This run uses the IHP SG13G2 PDK with a modified .lib file. The gates' delay, capacitance and power values were changed, so the results differ from those of the original IHP SG13G2. The other PDK files (.lef, .gds, wire RC) are unchanged.

$ cat config.mk
export PLATFORM = ihp-sg13g2
export DESIGN_NAME = clkx_bus_arb
export DESIGN_NICKNAME = d
export VERILOG_FILES = /design/src/rtl/clkx_bus_arb.sv
export SDC_FILE = /design/constraint.sdc
export NUM_CORES = 1
export LEC_CHECK = 0
export ABC_AREA = 0
export ABC_CLOCK_PERIOD_IN_PS = 2190
export BUFFER_PORTS_ARGS = -buffer_cell sg13g2_buf_4
export CORE_MARGIN = 18
export CORE_UTILIZATION = 50
export CTS_BUF_LIST = sg13g2_buf_8
export DETAILED_ROUTE_END_ITERATION = 10
export LIB_FILES = /design/modified/sg13g2_stdcell_typ_1p20V_25C.lib
export PLACE_DENSITY_LB_ADDON = 0.05
export SYNTH_ARGS = -nofsm -noshare
export SYNTH_HDL_FRONTEND = slang
export SYNTH_SLANG_ARGS = --single-unit
export TNS_END_PERCENT = 1
$ cat constraint.sdc
create_clock -name clk_src -period 2.19 [get_ports clk_src]
set_clock_uncertainty 0.2 [all_clocks]
set_input_delay 0.219 -clock clk_src [delete_from_list [all_inputs] [get_ports clk_src]]
set_output_delay 0.219 -clock clk_src [all_outputs]
set_load 0.05 [all_outputs]
$ cat src/rtl/clkx_bus_arb.sv
// Source-domain round-robin arbiter in front of one clkx_bus crossing.
// Each issue is followed by a fixed hold-off, so updates never outrun the crossing.
module clkx_bus_arb #(
   parameter int unsigned NREQ  = 4,
   parameter int unsigned WIDTH = 16,
   parameter int unsigned GAP   = 12
) (
   input  logic                                    clk_src,
   input  logic                                    rst_clk_src_n,
   input  logic [NREQ-1:0]                         req_src,
   input  logic [NREQ*WIDTH-1:0]                   data_src,
   output logic [NREQ-1:0]                         ack_src,
   output logic [WIDTH-1:0]                        bus_src,
   output logic                                    bus_new_src,
   output logic [((NREQ > 1) ? $clog2(NREQ) : 1)-1:0] bus_id_src,
   output logic                                    busy_src
);

   localparam int unsigned ID_W  = (NREQ > 1) ? $clog2(NREQ) : 1;
   localparam int unsigned CNT_W = (GAP > 2) ? $clog2(GAP) : 1;

   localparam logic [CNT_W-1:0] CNT_LOAD = CNT_W'(GAP - 1);
   localparam logic [CNT_W-1:0] CNT_ONE  = CNT_W'(1);
   localparam logic [ID_W-1:0]  LAST_ID  = ID_W'(NREQ - 1);

   localparam logic [0:0] ST_IDLE = 1'b0;
   localparam logic [0:0] ST_HOLD = 1'b1;

   logic [0:0]       state, state_nxt;
   logic [CNT_W-1:0] cnt, cnt_nxt;
   logic [ID_W-1:0]  rr_ptr, rr_ptr_nxt;
   logic [NREQ-1:0]  ack_nxt;
   logic [WIDTH-1:0] bus_nxt;
   logic             bus_new_nxt;
   logic [ID_W-1:0]  bus_id_nxt;
   logic             busy_nxt;

   logic             found;
   logic [ID_W-1:0]  win;
   logic [WIDTH-1:0] win_data;

   // Round-robin search starting at rr_ptr, wrapping at NREQ (not at 2**ID_W).
   always_comb begin : p_pick
      int unsigned idx;
      found    = 1'b0;
      win      = '0;
      win_data = '0;
      idx      = 0;
      for (int unsigned j = 0; j < NREQ; j++) begin
         idx = 32'(rr_ptr) + j;
         if (idx >= NREQ) idx = idx - NREQ;
         if (!found && req_src[ID_W'(idx)]) begin
            found    = 1'b1;
            win      = ID_W'(idx);
            win_data = data_src[idx*WIDTH +: WIDTH];
         end
      end
   end

   // Next-state and registered-output values.
   always_comb begin
      state_nxt   = state;
      cnt_nxt     = cnt;
      rr_ptr_nxt  = rr_ptr;
      ack_nxt     = '0;
      bus_nxt     = bus_src;
      bus_new_nxt = 1'b0;
      bus_id_nxt  = bus_id_src;
      busy_nxt    = 1'b0;
      case (state)
         ST_IDLE: begin
            if (found) begin
               state_nxt   = ST_HOLD;
               cnt_nxt     = CNT_LOAD;
               rr_ptr_nxt  = (win == LAST_ID) ? '0 : win + ID_W'(1);
               ack_nxt     = NREQ'(1) << win;
               bus_nxt     = win_data;
               bus_new_nxt = 1'b1;
               bus_id_nxt  = win;
               busy_nxt    = 1'b1;
            end
         end
         ST_HOLD: begin
            if (cnt == CNT_ONE) begin
               state_nxt = ST_IDLE;
               cnt_nxt   = '0;
            end else begin
               cnt_nxt  = cnt - CNT_ONE;
               busy_nxt = 1'b1;
            end
         end
         default: begin
            state_nxt = ST_IDLE;
            cnt_nxt   = '0;
         end
      endcase
   end

   always_ff @(posedge clk_src or negedge rst_clk_src_n) begin
      if (!rst_clk_src_n) begin
         state       <= ST_IDLE;
         cnt         <= '0;
         rr_ptr      <= '0;
         ack_src     <= '0;
         bus_src     <= '0;
         bus_new_src <= 1'b0;
         bus_id_src  <= '0;
         busy_src    <= 1'b0;
      end else begin
         state       <= state_nxt;
         cnt         <= cnt_nxt;
         rr_ptr      <= rr_ptr_nxt;
         ack_src     <= ack_nxt;
         bus_src     <= bus_nxt;
         bus_new_src <= bus_new_nxt;
         bus_id_src  <= bus_id_nxt;
         busy_src    <= busy_nxt;
      end
   end

endmodule
$ cat ihp-sg13g2_excerpts/config.mk
# Some lines of ihp-sg13g2/config.mk
# The design's config.mk overrides what is set with ?=.
export DONT_USE_CELLS += \
sg13g2_lgcp_1 \
sg13g2_sighold \
sg13g2_slgcp_1 \
sg13g2_dfrbp_2
export MIN_ROUTING_LAYER    ?= Metal2
export MAX_ROUTING_LAYER    ?= Metal5
$ cat ihp-sg13g2_excerpts/tech.lef
# Some lines of ihp-sg13g2/lef/sg13g2_tech.lef
LAYER Metal2
  TYPE ROUTING ;
  DIRECTION VERTICAL ;
  PITCH 0.48 ;
  WIDTH 0.20 ;
END Metal2
LAYER Metal3
  TYPE ROUTING ;
  DIRECTION HORIZONTAL ;
  PITCH 0.42 ;
  WIDTH 0.20 ;
END Metal3
LAYER Metal4
  TYPE ROUTING ;
  DIRECTION VERTICAL ;
  PITCH 0.48 ;
  WIDTH 0.20 ;
END Metal4
LAYER Metal5
  TYPE ROUTING ;
  DIRECTION HORIZONTAL ;
  PITCH 0.42 ;
  WIDTH 0.20 ;
END Metal5
# Some lines of ihp-sg13g2/lef/sg13g2_stdcell.lef
SITE CoreSite
  CLASS CORE ;
  SIZE 0.48 BY 3.78 ;
END CoreSite
$ cat ihp-sg13g2_excerpts/setRC.tcl
# Some lines of ihp-sg13g2/setRC.tcl
# Resistance in kohm and capacitance in pF, per um of wire. Final timing uses extracted values instead.
set_layer_rc -layer Metal2 -resistance 2.53519E-03 -capacitance 1.69121E-04
set_layer_rc -layer Metal3 -resistance 1.54329E-03 -capacitance 1.82832E-04
set_layer_rc -layer Metal4 -resistance 6.31424E-04 -capacitance 1.66454E-04
set_layer_rc -layer Metal5 -resistance 6.84051E-04 -capacitance 8.57431E-05
set_wire_rc -signal -resistance 2.07259E-03 -capacitance 1.73072E-04
set_wire_rc -clock -resistance 2.48603E-03 -capacitance 1.44812E-04
$ cat ihp-sg13g2_excerpts/modified/cells.lib
/* modified .lib (not the original values) */
/* An excerpt, not the whole library; the values are the modified ones that the flow read. It holds,
   for a selection of cell families, the type with the most total area after synthesis (run 1). It
   also covers part of the worst setup path after synthesis (run 1). Some of that path's arcs have
   their delay table, with only the index points near the path's slews and loads. Where several
   tables fit an arc's edges, the slowest sets its delay; tables that set no delay on this path are
   left out. Further tables are examples, with their first few index points only. Other cells,
   attributes and tables are omitted. */
/* /design/modified/sg13g2_stdcell_typ_1p20V_25C.lib (modified) */
library (sg13g2_stdcell_typ_1p20V_25C) {
  delay_model : table_lookup;
  capacitive_load_unit (1,pf);
  leakage_power_unit : "1pW";
  time_unit : "1ns";
  voltage_unit : "1V";
  nom_voltage : 1.2;
  power_lut_template (POWER_7x7ds1) {
    variable_1 : input_transition_time;
    variable_2 : total_output_net_capacitance;
  }
  lu_table_template (TIMING_DELAY_7x7ds1) {
    variable_1 : input_net_transition;
    variable_2 : total_output_net_capacitance;
  }
  power_lut_template (passive_POWER_7x1ds1) {
    variable_1 : input_transition_time;
  }
  cell (sg13g2_a21oi_1) {
    area : 9.072;
    cell_leakage_power : 122.49;
    pin (Y) {
      direction : "output";
      function : "!((A1*A2)+B1)";
      internal_power () {
        related_pin : "B1";
        rise_power (POWER_7x7ds1) {
          index_1 ("0.0186, 0.0966, 0.174");
          index_2 ("0.001, 0.0234, 0.039");
          values ( \
            "0.00207249, 0.002486, 0.00244785", \
            "0.00201756, 0.00225601, 0.0023004", \
            "0.00215988, 0.00218527, 0.00224026" \
          );
        }
      }
    }
    pin (A1) {
      direction : "input";
      capacitance : 0.00229058;
      rise_capacitance : 0.0022693;
      fall_capacitance : 0.00231186;
    }
    pin (A2) {
      direction : "input";
      capacitance : 0.00231761;
      rise_capacitance : 0.00235282;
      fall_capacitance : 0.0022824;
    }
    pin (B1) {
      direction : "input";
      capacitance : 0.0021875;
      rise_capacitance : 0.00224109;
      fall_capacitance : 0.00213392;
    }
  }
  cell (sg13g2_a21oi_2) {
    area : 14.5152;
    pin (Y) {
      direction : "output";
      function : "!((A1*A2)+B1)";
      timing () {
        related_pin : "B1";
        timing_sense : negative_unate;
        timing_type : combinational;
        when : "(A1 * !A2)";
        cell_rise (TIMING_DELAY_7x7ds1) {
          index_1 ("0.0186, 0.0966, 0.174");
          index_2 ("0.001, 0.0468");
          values ( \
            "0.0410032, 0.180742", \
            "0.0673754, 0.216683", \
            "0.0827923, 0.251262" \
          );
        }
      }
    }
    pin (A1) {
      direction : "input";
      capacitance : 0.00441791;
      rise_capacitance : 0.00437616;
      fall_capacitance : 0.00445965;
    }
    pin (A2) {
      direction : "input";
      capacitance : 0.00462101;
      rise_capacitance : 0.00469023;
      fall_capacitance : 0.00455179;
    }
    pin (B1) {
      direction : "input";
      capacitance : 0.00428648;
      rise_capacitance : 0.00439405;
      fall_capacitance : 0.00417891;
    }
  }
  cell (sg13g2_and2_1) {
    area : 9.072;
    cell_leakage_power : 110.088;
    pin (X) {
      direction : "output";
      function : "(A*B)";
      timing () {
        related_pin : "A";
        timing_sense : positive_unate;
        timing_type : combinational;
        cell_rise (TIMING_DELAY_7x7ds1) {
          index_1 ("0.0186, 0.0966");
          index_2 ("0.001, 0.0234, 0.039");
          values ( \
            "0.0391155, 0.0796984, 0.105483", \
            "0.0581074, 0.0992645, 0.125004" \
          );
        }
      }
    }
    pin (A) {
      direction : "input";
      capacitance : 0.00185607;
      rise_capacitance : 0.00185739;
      fall_capacitance : 0.00185474;
    }
    pin (B) {
      direction : "input";
      capacitance : 0.00185137;
      rise_capacitance : 0.00189033;
      fall_capacitance : 0.0018124;
    }
  }
  cell (sg13g2_buf_16) {
    area : 45.36;
    pin (X) {
      direction : "output";
      function : "A";
      timing () {
        related_pin : "A";
        timing_sense : positive_unate;
        timing_type : combinational;
        cell_rise (TIMING_DELAY_7x7ds1) {
          index_1 ("0.0186, 0.0966");
          index_2 ("0.001, 0.3744, 0.624");
          values ( \
            "0.0430966, 0.100055, 0.133982", \
            "0.0720797, 0.129958, 0.163813" \
          );
        }
      }
    }
    pin (A) {
      direction : "input";
      capacitance : 0.0141514;
      rise_capacitance : 0.0143887;
      fall_capacitance : 0.0139141;
    }
  }
  cell (sg13g2_buf_8) {
    area : 23.5872;
    cell_leakage_power : 588.787;
    pin (X) {
      direction : "output";
      function : "A";
    }
    pin (A) {
      direction : "input";
      capacitance : 0.0071096;
      rise_capacitance : 0.00722835;
      fall_capacitance : 0.00699086;
    }
  }
  cell (sg13g2_dfrbpq_1) {
    area : 48.9888;
    cell_leakage_power : 765.774;
    pin (Q) {
      direction : "output";
      function : "IQ";
      timing () {
        related_pin : "CLK";
        timing_sense : non_unate;
        timing_type : rising_edge;
        cell_rise (TIMING_DELAY_7x7ds1) {
          index_1 ("0.0186, 0.0966");
          index_2 ("0.001, 0.0234, 0.039");
          values ( \
            "0.0859716, 0.121856, 0.14568", \
            "0.106636, 0.142836, 0.166724" \
          );
        }
      }
    }
    pin (CLK) {
      direction : "input";
      capacitance : 0.00299125;
      rise_capacitance : 0.0032069;
      fall_capacitance : 0.00273967;
      internal_power () {
        rise_power (passive_POWER_7x1ds1) {
          index_1 ("0.0186, 0.0966, 0.174");
          values ( \
            "0.0129248, 0.0124728, 0.0125037" \
          );
        }
      }
    }
    pin (D) {
      direction : "input";
      capacitance : 0.00153319;
      rise_capacitance : 0.00152229;
      fall_capacitance : 0.0015441;
    }
    pin (RESET_B) {
      direction : "input";
      capacitance : 0.00549359;
      rise_capacitance : 0.00550432;
      fall_capacitance : 0.00548465;
    }
    ff (IQ,IQN) {
      clear : "RESET_B'";
      clocked_on : "CLK";
      next_state : "D";
    }
  }
  cell (sg13g2_inv_1) {
    area : 5.4432;
    cell_leakage_power : 54.1828;
    pin (Y) {
      direction : "output";
      function : "!(A)";
      timing () {
        related_pin : "A";
        timing_sense : negative_unate;
        timing_type : combinational;
        cell_rise (TIMING_DELAY_7x7ds1) {
          index_1 ("0.0186, 0.0966, 0.174");
          index_2 ("0.001, 0.0234, 0.039");
          values ( \
            "0.0119275, 0.0492402, 0.0743195", \
            "0.0231034, 0.0738798, 0.0999584", \
            "0.0286864, 0.0933974, 0.122517" \
          );
        }
      }
    }
    pin (A) {
      direction : "input";
      capacitance : 0.0031542;
      rise_capacitance : 0.00321112;
      fall_capacitance : 0.00309728;
    }
  }
  cell (sg13g2_mux2_1) {
    area : 18.144;
    cell_leakage_power : 298.07;
    pin (X) {
      direction : "output";
      function : "(!S*A0)+(S*A1)";
      timing () {
        related_pin : "A0";
        timing_sense : positive_unate;
        timing_type : combinational;
        cell_rise (TIMING_DELAY_7x7ds1) {
          index_1 ("0.0186, 0.0966");
          index_2 ("0.001, 0.0234, 0.039");
          values ( \
            "0.0505456, 0.0957274, 0.124127", \
            "0.0732667, 0.118661, 0.147123" \
          );
        }
      }
      internal_power () {
        related_pin : "S";
        rise_power (POWER_7x7ds1) {
          index_1 ("0.0186, 0.0966, 0.174");
          index_2 ("0.001, 0.0234, 0.039");
          values ( \
            "0.0123444, 0.012862, 0.0128994", \
            "0.0122202, 0.0127116, 0.012791", \
            "0.0121778, 0.0125728, 0.0126566" \
          );
        }
      }
    }
    pin (A0) {
      direction : "input";
      capacitance : 0.00250249;
      rise_capacitance : 0.00254071;
      fall_capacitance : 0.00246427;
    }
    pin (A1) {
      direction : "input";
      capacitance : 0.00259615;
      rise_capacitance : 0.00263421;
      fall_capacitance : 0.00255809;
    }
    pin (S) {
      direction : "input";
      capacitance : 0.00454528;
      rise_capacitance : 0.00458693;
      fall_capacitance : 0.00450363;
    }
  }
  cell (sg13g2_nand2b_1) {
    area : 9.072;
    cell_leakage_power : 106.753;
    pin (Y) {
      direction : "output";
      function : "!(!A_N*B)";
      timing () {
        related_pin : "A_N";
        timing_sense : positive_unate;
        timing_type : combinational;
        cell_rise (TIMING_DELAY_7x7ds1) {
          index_1 ("0.0186, 0.0966");
          index_2 ("0.001, 0.0234, 0.039");
          values ( \
            "0.0531317, 0.119914, 0.164306", \
            "0.0871499, 0.154515, 0.199097" \
          );
        }
      }
    }
    pin (A_N) {
      direction : "input";
      capacitance : 0.00244398;
      rise_capacitance : 0.00247659;
      fall_capacitance : 0.00241136;
    }
    pin (B) {
      direction : "input";
      capacitance : 0.00329765;
      rise_capacitance : 0.00342664;
      fall_capacitance : 0.00316867;
    }
  }
  cell (sg13g2_nor2_1) {
    area : 7.2576;
    cell_leakage_power : 63.8511;
    pin (Y) {
      direction : "output";
      function : "!(A+B)";
      timing () {
        related_pin : "A";
        timing_sense : negative_unate;
        timing_type : combinational;
        cell_fall (TIMING_DELAY_7x7ds1) {
          index_1 ("0.0186, 0.0966, 0.174");
          index_2 ("0.001, 0.0234");
          values ( \
            "0.0143338, 0.0436959", \
            "0.0293189, 0.0702508", \
            "0.0379124, 0.0904276" \
          );
        }
      }
    }
    pin (A) {
      direction : "input";
      capacitance : 0.00331434;
      rise_capacitance : 0.00328328;
      fall_capacitance : 0.00334541;
    }
    pin (B) {
      direction : "input";
      capacitance : 0.00318178;
      rise_capacitance : 0.00326212;
      fall_capacitance : 0.00310142;
    }
  }
  cell (sg13g2_o21ai_1) {
    area : 9.072;
    cell_leakage_power : 97.5128;
    pin (Y) {
      direction : "output";
      function : "!((A1+A2)*B1)";
      timing () {
        related_pin : "A1";
        timing_sense : negative_unate;
        timing_type : combinational;
        cell_rise (TIMING_DELAY_7x7ds1) {
          index_1 ("0.0186, 0.0966, 0.174");
          index_2 ("0.001, 0.0234");
          values ( \
            "0.0367628, 0.122995", \
            "0.0524416, 0.140818", \
            "0.0626362, 0.156071" \
          );
        }
      }
    }
    pin (A1) {
      direction : "input";
      capacitance : 0.00377614;
      rise_capacitance : 0.00387988;
      fall_capacitance : 0.00367239;
    }
    pin (A2) {
      direction : "input";
      capacitance : 0.00374147;
      rise_capacitance : 0.00395084;
      fall_capacitance : 0.0035321;
    }
    pin (B1) {
      direction : "input";
      capacitance : 0.00359479;
      rise_capacitance : 0.00369557;
      fall_capacitance : 0.003494;
    }
  }
  cell (sg13g2_or2_1) {
    area : 9.072;
    cell_leakage_power : 96.5118;
    pin (X) {
      direction : "output";
      function : "(A+B)";
      timing () {
        related_pin : "B";
        timing_sense : positive_unate;
        timing_type : combinational;
        cell_rise (TIMING_DELAY_7x7ds1) {
          index_1 ("0.0186, 0.0966, 0.174");
          index_2 ("0.001, 0.0234");
          values ( \
            "0.0532345, 0.120172", \
            "0.0880919, 0.155741", \
            "0.109949, 0.178457" \
          );
        }
      }
    }
    pin (A) {
      direction : "input";
      capacitance : 0.00251812;
      rise_capacitance : 0.00250849;
      fall_capacitance : 0.00252775;
    }
    pin (B) {
      direction : "input";
      capacitance : 0.00234306;
      rise_capacitance : 0.00239594;
      fall_capacitance : 0.00229018;
    }
  }
}
# results with the modified .lib
* Cells and area after synthesis (run 1), for the excerpt's cell types
** Instances and area
- dfrbpq_1 :: count 30, total area 1469.7 sq um
- mux2_1 :: count 34, total area 616.9 sq um
- a21oi_1 :: count 65, total area 589.7 sq um
- and2_1 :: count 34, total area 308.4 sq um
- o21ai_1 :: count 22, total area 199.6 sq um
- nor2_1 :: count 23, total area 166.9 sq um
- buf_8 :: count 7, total area 165.1 sq um
- a21oi_2 :: count 11, total area 159.7 sq um
- inv_1 :: count 19, total area 103.4 sq um
- buf_16 :: count 2, total area 90.7 sq um
- nand2b_1 :: count 4, total area 36.3 sq um
- or2_1 :: count 3, total area 27.2 sq um
- types not in the excerpt (14) :: count 65, total area 643.4 sq um
- total :: count 319, total area 4577.1 sq um

* Cell delays on the worst setup path before layout (run 1)
Ideal clock, no wire load.
** Start of the path
- Kind :: input to register
- Arrival at the input port :: 0.2190 ns
** Arcs
- buf_8 :: pins A -> X, edges rise -> rise, input transition 0.0000 ns, load 0.0306 pF, cell delay 0.0449 ns
- or2_1 :: pins B -> X, edges rise -> rise, input transition 0.0214 ns, load 0.0024 pF, cell delay 0.0585 ns
- a21oi_1 :: pins A2 -> Y, edges rise -> fall, input transition 0.0212 ns, load 0.0022 pF, cell delay 0.0509 ns
- a221oi_1 :: pins B1 -> Y, edges fall -> rise, input transition 0.0349 ns, load 0.0032 pF, cell delay 0.1232 ns
- buf_4 :: pins A -> X, edges rise -> rise, input transition 0.1121 ns, load 0.0341 pF, cell delay 0.1125 ns
- buf_16 :: pins A -> X, edges rise -> rise, input transition 0.0413 ns, load 0.0328 pF, cell delay 0.0564 ns
- nor2_1 :: pins A -> Y, edges rise -> fall, input transition 0.0179 ns, load 0.0042 pF, cell delay 0.0183 ns
- a21oi_2 :: pins B1 -> Y, edges fall -> rise, input transition 0.0156 ns, load 0.0024 pF, cell delay 0.0443 ns
- a22oi_1 :: pins B1 -> Y, edges rise -> fall, input transition 0.0375 ns, load 0.0015 pF, cell delay 0.0488 ns
** At the end point
- Arrival :: 0.7770 ns
- Required time :: 1.9206 ns
- Setup slack :: 1.1436 ns

# results with the modified .lib
==> flow_metrics.tcl, run 1 <==
set metrics [dict create \
    outcome "complete, no violations" \
    htree_levels 3 \
    taps 0 \
    areaGrowthSynthToFinish_pct 36.94 \
    max_freq_mhz 808.8 \
    vias 2589 \
    fin_nets 518 \
    viasPerCell 5.779 \
    grt_max_degree 9 \
    synthFlopType "dfrbpq_1" \
    syn-cell-area_mm2 0.004578 \
    synth.avg_cell_area_um2 14.35 \
    worst_slew_pin_slew_ns 0.2944 \
    clk_pin_slew_ns 0.02 \
    cts_tree "done" \
    ys_types 26 \
    yosysWarningCount 1 \
    grt-ovfl-total 0 \
    synth_top_area_share_pct 32.11 \
    drv_fanout 0 \
    wl_per_cell_um 24.39 \
    numCtsBuffers 9 \
    rsz0062_at_grt "false" \
    die_y_um 131.7 \
    final_area_mm2 0.006269 \
    synth_cells 319 \
    postCtsSetupBuffers 0 \
    grt_pass1_vias 2765 \
    layout.cells.non_filler 448 \
    place.port_buffers 93 \
    core_area_mm2 0.008981 \
    power_density_mw_per_mm2 647.7 \
    dp_hpwl_um 9167 \
    relSlewSlack_pct 88.26 \
    clock_sinks 30 \
    diodes 0 \
    die-area_mm2 0.01734 \
    placement_rows 25 \
    setup-tns-final_ns 0 \
    clock_path_buffers 2 \
    grt_usage_pct 8.893 \
    leakage_nw 194.4 \
    synth_top_area_cell "dfrbpq_1" \
    ys_seq_elements 30 \
    grt_pass1_wl_um 17340 \
    yosys-top-cells-area "dfrbpq_1 (32%), mux2_1 (13%), a21oi_1 (13%)" \
    cts_root_buf "buf_8" \
    finalCriticalPeriod_ns 1.236 \
    cp-end-kind "register" \
    start_kind "input port" \
    ant_nets 0 \
    drt_wl_total_um 10930 \
    initial_core_util_pct 50.97 \
    max-cap-violations 0 \
    clk_latency_ns 0.12 \
    place_area_mm2 0.005784 \
    synth_seq_area_share_pct 32.11 \
    drt_drc_violations_left 0 \
    numPlacedInstances 421 \
    die_w_um 131.7 \
    hold_viol 0 \
    finalMaxSlewViolations 0 \
    antenna_found_initial 0 \
    crit_arrival_ns 1.08 \
    fin_crit_sh_pct 56.46 \
    drive_gt1_share_pct 26.34 \
    worstPathRequired_ns 2.04 \
    synthesis.nets 389 \
    setup_violations 0 \
    cp_max_fo 8 \
    ioPinCount 94 \
    ir_drop_mv 5.311 \
    firstDrtPassIters 4 \
    routabilityCongestion 0.5624 \
    drtIter0Drc 179 \
    min_path_type "register to register" \
    postCtsResizedCells 0 \
    crit_type "input port to register" \
    cts-hold-fix-buffers 16 \
]
-- worst paths after layout --
kind / end / start / slack [ns] / depth (start not counted)
setup / recovery: bus_src[11] / req_src[2] / 0.95 / 9
hold / removal: bus_src[4] / bus_src[4] / 0.0002 / 2
setup reg to reg: bus_src[11] / rr_ptr[0] / 0.96 / 8
hold reg to reg: bus_src[4] / bus_src[4] / 0.0002 / 2
max in group asynchronous: bus_src[4] / rst_clk_src_n / 1.42 / 3
min in group asynchronous: cnt[1] / rst_clk_src_n / 0.03 / 1
-- kinds of logic (layout without fill, tap and decap cells) --
logic type             after synthesis  in the layout  share of synthesized area, %
DFF                                 30             30                         32.11
AOI/OAI and AO/OA                  122            122                         26.78
and+or+nand+nor                     84             84                         16.05
buffers and inverters               49            178                         11.58
muxes                               34             34                         13.48
-- report_power, final --
group | switching [mW] | internal (mW)
Sequential | 0.0920 | 1.24
Combinational | 0.950 | 1.18
Clock | 0.149 | 0.444
-- layer usage --
layer / up-vias / wire, um / track usage [%]
Metal5: - / 6 / 0
Metal4: 2 / 182 / 0
Metal3: 47 / 4428 / 12.83
Metal2: 1147 / 6310 / 24.27
Metal1: 1393 / - / -
-- registers in the layout (all words and copies together) (netlist names) --
name / count
ack_src: 4
bus_id_src: 2
bus_new_src: 1
bus_src: 16
cnt: 4
rr_ptr: 2
state: 1
-- critical path, cell delays in order --
cell      delay, ns
buf_4          0.07
or2_1          0.07
a21oi_1        0.06
a221oi_1       0.24
buf_1          0.14
buf_1          0.13
nor2_1         0.04
a21oi_2        0.05
a22oi_1        0.06
-- placed cells by master, fill, tap and decap left out --
| cell | count |
|---|---|
| buf_4 | 93 |
| a21oi_1 | 65 |
| buf_1 | 37 |
| mux2_1 | 34 |
| and2_1 | 34 |
| dfrbpq_1 | 30 |
| nor2_1 | 23 |
| o21ai_1 | 22 |
| inv_1 | 21 |
| a22oi_1 | 18 |
| dlygate4sd3_1 | 16 |
| a21oi_2 | 11 |
| buf_8 | 9 |
| nor2b_1 | 8 |
| nor3_1 | 5 |
| nand2b_1 | 4 |
| a221oi_1 | 3 |
| or2_1 | 3 |
| a21o_1 | 3 |
| inv_2 | 2 |
| nand2_1 | 2 |
| nor2b_2 | 2 |
| nor3_2 | 1 |
| nand3_1 | 1 |
| or3_1 | 1 |
-- cells in the mapped netlist, types with 7 or more instances --
cell	number
a22oi_1	18
a21oi_1	65
and2_1	34
mux2_1	34
nor2b_1	8
inv_1	19
buf_1	12
dfrbpq_1	30
o21ai_1	22
buf_8	7
a21oi_2	11
nor2_1	23
-- metrics by stage --
| step | setup slack (ns) | utilization, % | hold WS (ns) | total power [mW] |
|---|---|---|---|---|
| after global routing | 0.8554 | 69.80 | 0.01569 | 4.270 |
| final | 0.9536 | 69.80 | 0.0002369 | 4.061 |
| after global placement | 0.8799 | 64.40 | -0.02570 | 3.206 |
| after CTS | 0.9638 | 69.80 | 0.003494 | 4.071 |
| after detailed placement | 0.8389 | 64.40 | -0.02429 | 3.237 |
| after floorplan | 1.144 | - | -0.04081 | 2.723 |
-- layout make-up --
class | count | area [um2]
multi-input cells | 240 | 2578
fillers | 445 | 2713
repair buffers | 146 | 1880
clock inverters | 2 | 10.89
flip-flops and latches | 30 | 1470
clock buffers | 9 | 212.3
inverters | 21 | 117.9
(Power assumes the default switching activity.)
==> run 2: changes to the inputs <==
ABC_AREA = 1   (was 0)
ABC_CLOCK_PERIOD_IN_PS = 1130   (was 2190)
clock period = 1.13 ns   (was 2.19 ns; I/O delays follow)
# results with the modified .lib
==> run 2 against run 1 <==
Against the previous run:
- utilization shrank 2.8 points
- die area grew 16%
- non-clock buffer count shrank 1
- worst hold slack gained 0.0014 ns
- largest power group unchanged
==> flow_metrics.tcl, run 2 <==
set metrics [dict create \
    cp-end-kind "register" \
    postCtsSetupBuffers 0 \
    ys_types 27 \
    reg_top3 "bus_src: 16 flops, ack_src: 4 flops, cnt: 4 flops" \
    rsz0062_at_grt "false" \
    grt-ovfl-total 0 \
    synth_top_area_cell "dfrbpq_1" \
    drt-metal2-wl_um 6505 \
    cp_max_fo 7 \
    whs_ns 0.001654 \
    setup_violations 0 \
    relSlewSlack_pct 92.91 \
    drt_drc_violations_left 0 \
    dr_wl_metal4_um 421 \
    max-cap-violations 0 \
    cts_root_buf "buf_8" \
    fin_nets 694 \
    yosys-top-cells-area "dfrbpq_1 (26%), nor2_1 (17%), a21oi_1 (11%)" \
    die-area_mm2 0.02006 \
    layout_commonest_cell "nor2_1" \
    post-route-util_pct 67.04 \
    diodes 0 \
    synthesis.nets 564 \
    synthFlopType "dfrbpq_1" \
    synth_cells 494 \
    min_path_type "register to register" \
    taps 0 \
    grt_pass1_vias 3269 \
    syn-cell-area_mm2 0.005579 \
    finalCriticalPeriod_ns 1.033 \
    grt_usage_pct 8.832 \
    wl_per_cell_um 19.96 \
    outcome "complete, no violations" \
    grt_max_degree 9 \
    synth.avg_cell_area_um2 11.29 \
    clk_pin_slew_ns 0.02 \
    worst_slew_pin_slew_ns 0.1778 \
    netlist_top_cells_count "nor2_1 (128), inv_1 (79), a21oi_1 (68), nor2_2 (53), dfrbpq_1 (30)" \
    leakage_nw 224.1 \
    synth_seq_area_share_pct 26.34 \
    crit_type "register to register" \
    largest_register_ffs 16 \
    antenna_found_initial 0 \
    max_freq_mhz 968.0 \
    layout_common_cells "nor2_1 (128), buf_4 (93), inv_1 (81)" \
    drtIter0Drc 139 \
    power_density_mw_per_mm2 1349 \
    fin_crit_sh_pct 91.42 \
    drive_gt1_share_pct 33.01 \
    worstPathRequired_ns 0.99 \
    hold_viol 0 \
    wl_metal3_um 5526 \
    start_kind "register" \
    yosysWarningCount 1 \
    synth_most_common_cell "nor2_1" \
    place.port_buffers 93 \
    placement_rows 27 \
    clk_latency_ns 0.12 \
    place_area_mm2 0.006882 \
    final_area_mm2 0.007192 \
    die_y_um 141.6 \
    drv_fanout 0 \
    synth_top_area_share_pct 26.34 \
    initial_core_util_pct 52.00 \
    vias 3254 \
    setup-tns-final_ns 0 \
    htree_levels 3 \
    ys_seq_elements 30 \
    areaGrowthSynthToFinish_pct 28.91 \
    core_area_mm2 0.01073 \
    crit_arrival_ns 0.89 \
    firstDrtPassIters 4 \
    clock_sinks 30 \
    dp_hpwl_um 10370 \
    finalMaxSlewViolations 0 \
    nFillCells 617 \
    ir_drop_mv 13.96 \
    ioPinCount 94 \
    die_w_um 141.6 \
    cts_tree "done" \
    largest_register "bus_src" \
    ant_nets 0 \
    clock_path_buffers 2 \
    total_power_mw 9.703 \
    grt_pass1_wl_um 19940 \
    routabilityCongestion 0.5389 \
    viasPerCell 5.215 \
    numCtsBuffers 9 \
    drt_wl_total_um 12450 \
]
run 2: changes by cell type in the layout (fill, tap and decap cells not counted), moves of 12 or more:
cell	delta
nor2_1	+105
inv_1	+60
nor2_2	+53
mux2_1	-34
and2_1	-32
nor2b_2	+20
a22oi_1	-17
buf_2	+13
nand2b_1	+12
run 2: critical path, cell delays in order, from the launching register on:
cell and delay [ns]:
dfrbpq_1 0.10, buf_2 0.09, buf_1 0.10, buf_1 0.11, buf_1 0.12, nor2_1 0.03, a21oi_1 0.06, inv_1 0.02
nor2b_1 0.04, nor2_1 0.03, inv_1 0.02, nor2_2 0.03, nor2b_2 0.01
run 2: kinds of logic (layout without fill, tap and decap cells):
group | after synthesis | count (layout) | synth area share (%)
flip-flops | 30 | 30 | 26.34
AO/OA/AOI/OAI | 91 | 91 | 14.83
XOR/XNOR | 2 | 2 | 0.5203
buffers and inverters | 114 | 244 | 16.62
AND/OR/NAND/NOR | 257 | 257 | 41.69
run 2: final timing paths:
kind                               start          to  slack, ns  cells after the start
max                            rr_ptr[0]  bus_src[8]        0.1                     12
min                               cnt[1]      cnt[1]      0.002                      2
max reg2reg                    rr_ptr[0]  bus_src[8]        0.1                     12
min reg2reg                       cnt[1]      cnt[1]      0.002                      2
max in group asynchronous  rst_clk_src_n  bus_src[9]       0.31                      3
min in group asynchronous  rst_clk_src_n  bus_src[1]       0.22                      2
run 2: what timing repair did:
item	4_1_cts	5_1_grt
gates resized for setup	0	3
hold endpoints to repair	7	0
endpoints found under the setup margin	0	4
hold buffers	5	0
run 2: routing by layer:
layer / up-vias / global-route usage (%) / share of wire (%)
Metal5: - / 0 / 0
Metal4: 0 / 0.1638 / 3.4
Metal3: 77 / 14.28 / 44
Metal2: 1396 / 21.76 / 52
Metal1: 1781 / - / -
run 2: power breakdown:
group	internal, mW	total [mW]	switching [mW]
Sequential	2.48	2.68	0.197
Clock	0.861	1.19	0.328
Combinational	2.69	5.83	3.15
Total	6.03	9.70	3.67
run 2: cell type report:
| type | count | area [um2] | area share (%) |
|---|---|---|---|
| clock buffers | 9 | 212.3 | 2.952 |
| clock inverters | 2 | 10.89 | 0.1514 |
| inverters | 88 | 520.7 | 7.240 |
| multi-input cells | 350 | 3182 | 44.25 |
| flip-flops and latches | 30 | 1470 | 20.43 |
| repair buffers | 145 | 1796 | 24.97 |
run 2: metrics by stage:
stage,cells,worst slack [ns]
after CTS,624,0.07347
after global placement,608,0.1044
final,624,0.09691
after detailed placement,608,0.07369
after global routing,624,0.01004
after floorplan,494,0.2352
==> run 3: changes to the inputs <==
ABC_AREA = not set   (was 1)
CORE_UTILIZATION = 49   (was 50)
# results with the modified .lib
==> run 3 against run 2 <==
Against the previous run:
- total power is 17% lower
- utilization is 3.3 points higher
- largest power group unchanged
- highest routed layer unchanged
- critical path depth is 6 lower
- critical path type unchanged
- die area is 12% lower
==> flow_metrics.tcl, run 3 (synthesis results as in run 1) <==
set metrics [dict create \
    max_freq_mhz 974.4 \
    die-area_mm2 0.01760 \
    finalCriticalPeriod_ns 1.026 \
    wl_per_cell_um 24.33 \
    grt_usage_pct 8.927 \
    ioPinCount 94 \
    htree_levels 3 \
    placement_rows 25 \
    die_y_um 132.7 \
    relSlewSlack_pct 91.58 \
    grt_pass1_vias 2719 \
    reg2reg_depth 6 \
    clk_pin_slew_ns 0.02 \
    die_w_um 132.7 \
    drive_gt1_share_pct 28.01 \
    min_path_type "register to register" \
    r2r_end "bus_src[2]" \
    grt_use_metal3_pct 12.76 \
    reg_top3 "bus_src: 16 flops, ack_src: 4 flops, cnt: 4 flops" \
    start_kind "register" \
    max-cap-violations 0 \
    grt_use_metal2_pct 24.36 \
    place.port_buffers 93 \
    layout_common_cells "buf_4 (93), a21oi_1 (65), mux2_1 (34), and2_1 (34), buf_1 (34)" \
    layout_commonest_cell "buf_4" \
    dp_hpwl_um 9001 \
    cts_root_buf "buf_8" \
    min_to "cnt[0]" \
    leakage_nw 195.0 \
    min_path_cells 2 \
    ant_nets 0 \
    diodes 0 \
    layout.cells.non_filler 457 \
    numCtsBuffers 9 \
    outcome "complete, no violations" \
    fin_crit_sh_pct 90.82 \
    worstPathRequired_ns 0.98 \
    drt_wl_total_um 11120 \
    areaGrowthSynthToFinish_pct 39.36 \
    largest_register "bus_src" \
    rsz0062_at_grt "false" \
    drv_fanout 0 \
    reg2reg_setup_slack_ns 0.10 \
    antenna_found_initial 0 \
    cp_max_fo 8 \
    initial_core_util_pct 50.46 \
    crit_type "register to register" \
    grt-ovfl-total 0 \
    largest_register_ffs 16 \
    drtIter0Drc 161 \
    worst_slew_pin_slew_ns 0.2111 \
    drt_drc_violations_left 0 \
    nFillCells 455 \
    finalMaxSlewViolations 0 \
    setup-tns-final_ns 0 \
    grt_pass1_wl_um 17580 \
    cts_tree "done" \
    viasPerCell 5.851 \
    power_density_mw_per_mm2 1262 \
    grt_util_metal4_pct 0.1079 \
    hold_viol 0 \
    firstDrtPassIters 4 \
    taps 0 \
    busiest_layer "Metal2" \
    whs_ns 0.006450 \
    fin_nets 527 \
    vias 2674 \
    post-route-util_pct 70.32 \
    clock_path_buffers 2 \
    cp-end-kind "register" \
    routabilityCongestion 0.5396 \
    numPlacedInstances 427 \
    crit_arrival_ns 0.87 \
    clk_latency_ns 0.12 \
    grt_max_degree 9 \
    hp-start "cnt[0]" \
    ir_drop_mv 13.96 \
    clock_sinks 30 \
    core_area_mm2 0.009072 \
    setup_violations 0 \
    r2r_start "rr_ptr[0]" \
]
[run 3: per-stage QoR]
stage                     setup slack, ns  power [mW]  cell area [um2]
after floorplan                    0.1893       5.278             4578
after global placement            0.04898       6.295             5841
after detailed placement          0.02148       6.343             5841
after CTS                         0.06759       8.058             6374
after global routing              0.01270       8.453             6379
final                              0.1037       8.052             6379
[run 3: power by group]
group	internal, mW	switching [mW]
registers	2.41	0.195
logic	2.42	1.84
clock network	0.861	0.317
total	5.70	2.36
[run 3: what timing repair did]
item / CTS / global route
hold buffers: 19 / 0
resized for setup: 0 / 3
hold endpoints to repair: 21 / 0
setup endpoints to repair: 0 / 5
setup buffers: 0 / 0
[run 3: layout make-up]
| class | instances | area, um2 | area share, % |
|---|---|---|---|
| Clock inverter | 2 | 10.89 | 0.1706 |
| Inverter | 21 | 117.9 | 1.849 |
| Clock buffer | 9 | 212.3 | 3.328 |
| Multi-Input combinational cell | 240 | 2578 | 40.42 |
| Timing Repair Buffer | 155 | 1989 | 31.17 |
| Sequential cell | 30 | 1471 | 23.07 |
[run 3: how the worst max path moves through the flow]
stage                           from     endpoint
after floorplan                state  bus_src[10]
after global placement    req_src[2]   bus_src[9]
after detailed placement  req_src[2]  bus_src[14]
after CTS                  rr_ptr[0]  bus_src[13]
after global routing       rr_ptr[1]   bus_src[2]
final                      rr_ptr[0]   bus_src[2]
[run 3: layer usage]
metal   part of all wire [%]  wire (um)  vias up
Metal1                     -          -     1410
Metal2                    55       6066     1193
Metal3                    42       4659       71
Metal4                   3.5        393        0
Metal5                     0          0        -
[run 3: critical path, cell delays in order (launching register included)]
cell	delay, ns
dfrbpq_2	0.11
nor2b_1	0.07
a22oi_1	0.09
o21ai_1	0.12
buf_1	0.16
a21oi_1	0.09
a22oi_1	0.10
